===== src/rtl/inst_cache_pkg.sv =====
// Shared types for the instruction cache: the RV32I word type and the
// cache-specific FSM state plus width helpers derived from the geometry.

package rv32i_types;
  typedef logic [31:0] rv32i_word;
endpackage : rv32i_types

package cache_types;

  typedef enum logic {
    IDLE = 1'b0,
    FILL = 1'b1
  } cache_state_t;

  // Tag width left over once the byte offset and set index are removed.
  function automatic int tag_w(input int s_offset, input int s_index);
    return 32 - s_offset - s_index;
  endfunction

  // Line width in bits for a line of 2**s_offset bytes.
  function automatic int line_w(input int s_offset);
    return 8 * (1 << s_offset);
  endfunction

endpackage : cache_types


===== src/rtl/inst_cache_array.sv =====
// Valid/tag/line storage for the direct-mapped cache. Valid bits are
// cleared by the asynchronous reset. Tags and lines have no reset. There
// is one synchronous write port and one combinational read port.

module cache_array
  import cache_types::*;
#(
  parameter  int S_OFFSET = 5,
  parameter  int S_INDEX  = 3,
  localparam int TAG_W    = tag_w(S_OFFSET, S_INDEX),
  localparam int LINE_W   = line_w(S_OFFSET),
  localparam int SETS     = 1 << S_INDEX
) (
  input  logic               clk,
  input  logic               rst,
  input  logic               we,
  input  logic [S_INDEX-1:0] windex,
  input  logic [TAG_W-1:0]   wtag,
  input  logic [LINE_W-1:0]  wline,
  input  logic [S_INDEX-1:0] rindex,
  output logic               rvalid,
  output logic [TAG_W-1:0]   rtag,
  output logic [LINE_W-1:0]  rline
);

  logic [SETS-1:0]   valid;
  logic [TAG_W-1:0]  tags  [SETS];
  logic [LINE_W-1:0] lines [SETS];

  // Valid bits: cleared on reset, set when a fill lands in a set.
  always_ff @(posedge clk or posedge rst) begin
    if (rst) begin
      valid <= '0;
    end else if (we) begin
      valid[windex] <= 1'b1;
    end
  end

  // Tag and line payload: written on a fill, meaningless until valid is set.
  always_ff @(posedge clk) begin
    if (we) begin
      tags[windex]  <= wtag;
      lines[windex] <= wline;
    end
  end

  assign rvalid = valid[rindex];
  assign rtag   = tags[rindex];
  assign rline  = lines[rindex];

endmodule : cache_array


===== src/rtl/inst_cache.sv =====
// Direct-mapped read-only instruction cache. Hits answer in the same cycle.
// A miss latches its line address and fetches the whole line from physical
// memory. The request then hits on the cycle after the fill lands.

module inst_cache
  import rv32i_types::*;
  import cache_types::*;
#(
  parameter  int S_OFFSET = 5,
  parameter  int S_INDEX  = 3,
  localparam int TAG_W    = tag_w(S_OFFSET, S_INDEX),
  localparam int LINE_W   = line_w(S_OFFSET),
  localparam int WSEL_W   = S_OFFSET - 2
) (
  input  logic              clk,
  input  logic              rst,
  input  logic              mem_read,
  input  rv32i_word         mem_address,
  output rv32i_word         mem_rdata,
  output logic              mem_resp,
  output logic              pmem_read,
  output rv32i_word         pmem_address,
  input  logic [LINE_W-1:0] pmem_rdata,
  input  logic              pmem_resp,
  output logic [31:0]       hit_count,
  output logic [31:0]       miss_count
);

  cache_state_t       state;
  logic [TAG_W-1:0]   fill_tag;
  logic [S_INDEX-1:0] fill_index;

  logic [TAG_W-1:0]   req_tag;
  logic [S_INDEX-1:0] req_index;
  logic [WSEL_W-1:0]  word_sel;
  logic               addr_unused;

  logic               arr_valid;
  logic [TAG_W-1:0]   arr_tag;
  logic [LINE_W-1:0]  arr_line;
  logic               arr_we;
  logic               hit;

  assign req_tag     = mem_address[31 -: TAG_W];
  assign req_index   = mem_address[S_OFFSET +: S_INDEX];
  assign word_sel    = mem_address[2 +: WSEL_W];
  assign addr_unused = ^mem_address[1:0];

  cache_array #(
    .S_OFFSET (S_OFFSET),
    .S_INDEX  (S_INDEX)
  ) u_array (
    .clk    (clk),
    .rst    (rst),
    .we     (arr_we),
    .windex (fill_index),
    .wtag   (fill_tag),
    .wline  (pmem_rdata),
    .rindex (req_index),
    .rvalid (arr_valid),
    .rtag   (arr_tag),
    .rline  (arr_line)
  );

  // Only lookups made in IDLE can hit, so a request that moves during a
  // fill is never answered until the fill has landed and it is re-checked.
  assign hit       = (state == IDLE) && mem_read && arr_valid && (arr_tag == req_tag);
  assign mem_resp  = hit;
  assign mem_rdata = arr_line[{word_sel, 5'b0} +: 32];

  // The fill writes the latched set only while FILL is live. A reset
  // returns the FSM to IDLE, so a late pmem_resp cannot reach the array.
  assign arr_we = (state == FILL) && pmem_resp;

  // FSM, fill-address register, registered pmem request and counters.
  always_ff @(posedge clk or posedge rst) begin
    if (rst) begin
      state        <= IDLE;
      fill_tag     <= '0;
      fill_index   <= '0;
      pmem_read    <= 1'b0;
      pmem_address <= '0;
      hit_count    <= '0;
      miss_count   <= '0;
    end else begin
      case (state)
        IDLE: begin
          if (mem_read) begin
            if (hit) begin
              hit_count <= hit_count + 32'd1;
            end else begin
              fill_tag     <= req_tag;
              fill_index   <= req_index;
              miss_count   <= miss_count + 32'd1;
              pmem_read    <= 1'b1;
              pmem_address <= {req_tag, req_index, {S_OFFSET{1'b0}}};
              state        <= FILL;
            end
          end
        end
        FILL: begin
          if (pmem_resp) begin
            pmem_read <= 1'b0;
            state     <= IDLE;
          end
        end
        default: begin
          pmem_read <= 1'b0;
          state     <= IDLE;
        end
      endcase
    end
  end

endmodule : inst_cache

===== config.mk =====
export PLATFORM = ihp-sg13g2
export DESIGN_NAME = inst_cache
export DESIGN_NICKNAME = d
export VERILOG_FILES = /design/src/rtl/inst_cache_pkg.sv /design/src/rtl/inst_cache_array.sv /design/src/rtl/inst_cache.sv
export SDC_FILE = /design/constraint.sdc
export NUM_CORES = 2
export LEC_CHECK = 0
export BUFFER_PORTS_ARGS = -buffer_cell sg13g2_buf_1
export CAP_MARGIN = 10
export CORE_AREA = 24 24 809 734
export DETAILED_ROUTE_END_ITERATION = 8
export DIE_AREA = 0 0 833 758
export GPL_TIMING_DRIVEN = 0
export HOLD_SLACK_MARGIN = 0.03
export PLACE_DENSITY = 0.58
export SYNTH_ARGS = -nofsm -noshare
export SYNTH_HDL_FRONTEND = slang
export SYNTH_SLANG_ARGS = --single-unit
export TNS_END_PERCENT = 10

===== constraint.sdc =====
create_clock -name clk -period 2.2 [get_ports clk]
set_clock_uncertainty 0.15 [all_clocks]
set_input_delay 0.22 -clock clk [delete_from_list [all_inputs] [get_ports clk]]
set_output_delay 0.22 -clock clk [all_outputs]
set_load 0.02 [all_outputs]

==> impl_metrics.sql <==
INSERT INTO impl_metrics (metric_group, metric, value, unit) VALUES
('die', 'initial_core_util', '34.8', '%'),
('clocking', 'clock_latency', '0.45', 'ns'),
('die', 'die_y', '758', 'um'),
('pwr', 'power.ir.vdd_worst', '34600', 'uV'),
('setup_path', 'setup.worst_path.class', 'in2out', ''),
('timing', 'final_period_minus_worst_setup_slack', '2.74', 'ns'),
('global_route', 'initial_antenna_violation_count', '88', ''),
('timing', 'report.final.slew_viol_count', '0', ''),
('flow_run', 'timing.max_cap.violations', '0', ''),
('synthesis', 'synth_cell_type_count', '34', ''),
('placed_design', 'dp_hpwl', '453000', 'um'),
('layout', 'design.final.nets', '10456', ''),
('drt', 'drcViolationCount', '0', ''),
('setup_path', 'start_kind', 'input port', ''),
('timing', 'setup-violations-final', '210', ''),
('setup_path', 'timing.critical_path.to_type', 'primary output', ''),
('setup_path', 'critPathMaxStageDelay', '0.66', 'ns'),
('run_status', 'run_status', 'complete, but fails checks', ''),
('synthesis', 'dominant_register_cell_in_the_synthesized_netlist', 'dfrbpq_1', ''),
('pwr', 'report.power.total', '162', 'mW'),
('layout', 'multi_input_comb_area', '0.0725', 'sq mm'),
('pwr', 'p_per_area', '657', 'mW/mm^2'),
('synthesis', 'netlist_top_cells_area', 'dfrbpq_1 (59%), mux2_1 (22%), mux4_1 (13%)', ''),
('placed_design', 'globalplace.congestion', '0.495', ''),
('die', 'tap_cells', '0', ''),
('clocking', 'cts.sinks', '2341', ''),
('die', 'ioPinCount', '422', ''),
('placed_design', 'minimum_setup_slack_after_placement', '-4.18', 'ns'),
('run_status', 'failed_checks', 'setup timing', ''),
('layout', 'seqCellArea', '0.115', 'sq mm'),
('drt', 'wire_per_inst', '56.3', 'um'),
('timing', 'max_freq', '365', 'MHz'),
('clocking', 'cts_max_path_buffers', '4', ''),
('clocking', 'path_clk_slew', '0.03', 'ns'),
('timing', 'post-route-worst-setup-slack', '-0.542', 'ns'),
('pwr', 'p_leak', '21400', 'nW'),
('synthesis', 'syn_area_per_cell', '29.8', 'sq um'),
('die', 'num_rows', '187', ''),
('clocking', 'ctsRootBufferMaster', 'buf_16', ''),
('timing', 'setup_total_negative_slack', '-20.67', 'ns'),
('global_route', 'overflow', '0', ''),
('drt', 'routed_via_density', '6.36', ''),
('timing', 'final_period_utilization', '125', '%'),
('setup_path', 'crit_path_top_delay_cell', 'buf_1', ''),
('global_route', 'grt_pass1_wl', '750000', 'um'),
('placed_design', 'port_buffers', '152', ''),
('timing', 'rsz0062_at_grt', 'yes', ''),
('timing', 'drv_fanout', '0', ''),
('drt', 'via_count', '64798', ''),
('synthesis', 'post_synth_inst_count', '6496', ''),
('timing', 'finalHoldViolCount', '0', ''),
('synthesis', 'synth_area_leader_cell', 'dfrbpq_1', ''),
('die', 'die_w', '833', 'um'),
('die', 'core_region_area', '0.555', 'sq mm'),
('clocking', 'cts-htree-levels', '6', ''),
('die', 'die_area', '0.631', 'sq mm'),
('global_route', 'track_usage', '11.3', '%'),
('timing', 'tightest_pin_transition', '0.780', 'ns'),
('synthesis', 'synth.yosys.warnings', '1', ''),
('global_route', 'largest_net_degree_at_the_start_of_global_routing', '9', ''),
('drt', 'drt_first_iter_violations', '3798', ''),
('layout', 'drive_gt1_share', '10.7', '%'),
('drt', 'antenna_left', '0', ''),
('clocking', 'cts_tree', 'built', ''),
('setup_path', 'timing.critical_path.cells', 'buf_2, buf_1, buf_1, mux4_1, mux2_2, nand2_1, o21ai_1, buf_2', ''),
('clocking', 'cts_bufs_inserted', '366', ''),
('synthesis', 'netlist_area', '0.193', 'sq mm'),
('timing', 'hold-worst-slack', '0.135', 'ns'),
('layout', 'fillerInstances', '30239', ''),
('synthesis', 'synth_top_area_share', '59.3', '%'),
('setup_path', 'worst-path-max-fanout', '8', ''),
('layout', 'post-route-util', '44.5', '%'),
('timing', 'max_slew_margin', '68.9', '%'),
('min_path', 'min_path_type', 'reg2reg', ''),
('synthesis', 'ys_seq_elements', '2341', ''),
('synthesis', 'synth_sequential_area_ratio', '59.3', '%'),
('layout', 'area_growth_from_synthesis_to_layout', '27.7', '%'),
('global_route', 'first_global_vias', '69571', ''),
('setup_path', 'timing.critical_path.arrival', '2.37', 'ns'),
('setup_path', 'cp.required', '1.83', 'ns'),
('drt', 'first_pass_iters', '5', ''),
('drt', 'total_wirelength', '574000', 'um');
==> final timing paths <==
check | from | endpoint | slack (ns) | cells after the start
setup / recovery | mem_address[3] | mem_rdata[28] | -0.54 | 8
hold / removal | hit_count[31] | hit_count[31] | 0.13 | 1
setup reg to reg | state | u_array.lines[7][215] | -0.14 | 9
hold reg to reg | hit_count[31] | hit_count[31] | 0.13 | 1
max in group asynchronous | rst | hit_count[0] | 0.58 | 7
min in group asynchronous | rst | fill_tag[21] | 0.53 | 5
==> critical path: cells and delay by family <==
kind                   cells  cell delay (ns)
AOI/OAI and AO/OA          1             0.28
buffers and inverters      4             1.29
muxes                      2             0.46
and+or+nand+nor            1             0.11
==> report_power, final <==
part           internal (mW)  total [mW]  switching (mW)
Combinational           17.6        29.8            12.2
Clock                   26.0        39.8            13.8
Sequential              85.5        92.6            7.14
Total                    129         162            33.2
==> cells in the final DEF, fill, tap and decap left out, drive strengths merged <==
cell / n
nor3: 7
a21o: 1
or4: 1
or3: 1
mux4: 684
xnor2: 76
dfrbpq: 2341
nor4: 1
xor2: 12
nor2b: 17
dlygate4sd3: 283
mux2: 2354
nand3: 30
buf: 1937
inv: 12
and2: 14
tiehi: 2240
tielo: 5
nor2: 27
nand2b: 16
nand2: 37
nand4: 19
or2: 10
and3: 7
a21oi: 27
o21ai: 25
and4: 7
antennanp: 3
==> flip-flops by register name (all words and copies together), names as in the netlist <==
name,count
u_array.lines,2048
u_array.tags,192
pmem_address,1
u_array.valid,8
hit_count,32
miss_count,32
pmem_read,1
fill_tag,24
state,1
fill_index,2
==> cells in the mapped netlist (all sizes together), types with 10 or more instances <==
cell type / n
inv: 10
or2: 10
nand4: 19
nand3: 30
and2: 14
nor2: 27
mux2: 2354
nand2b: 16
a21oi: 27
buf: 770
nand2: 37
o21ai: 25
xor2: 12
xnor2: 76
mux4: 684
nor2b: 17
dfrbpq: 2341
==> kinds of logic after synthesis <==
| kind of cell | Yosys count | synth area share, % |
|---|---|---|
| compound gates | 53 | 0.253 |
| xor+xnor | 88 | 0.661 |
| buf+inv | 780 | 3.26 |
| flops | 2341 | 59.3 |
| mux | 3038 | 35.6 |
| other cells | 2 | 0.00751 |
| simple gates | 194 | 0.922 |
==> through the flow <==
step | instances | area [sq um]
after floorplan | 8739 | 210000
after global placement | 8891 | 211000
after detailed placement | 9330 | 214000
after CTS | 10107 | 244000
after global routing | 10192 | 247000
final | 10194 | 247000
==> layer usage <==
layer | track usage (%) | wire length, um | vias up
Metal1 | - | - | 31770
Metal2 | 24.8 | 280000 | 31576
Metal3 | 19.9 | 275000 | 1315
Metal4 | 0.537 | 15400 | 137
Metal5 | 0.189 | 3370 | -
==> final cells by class <==
class	count	area share, %
clock inverter	2	0.00514
multi-input combinational	3373	29.4
antenna	3	0.00661
clock buffer	393	7.22
inverter	10	0.0228
tie	2245	6.60
sequential	2341	46.5
buffer	767	3.73
timing repair buffer	1060	6.58
==> repair_timing <==
action | 4_1_cts | 5_1_grt
setup endpoints to repair | 2095 | 1915
endpoints found under the hold margin | 2080 | 0
hold buffers | 283 | 0
setup buffers | 99 | 93
gates resized for setup | 954 | 314
pin swaps | 30 | 41
cloned | 0 | 0
No activity file was read; power rests on OpenSTA's default activity.
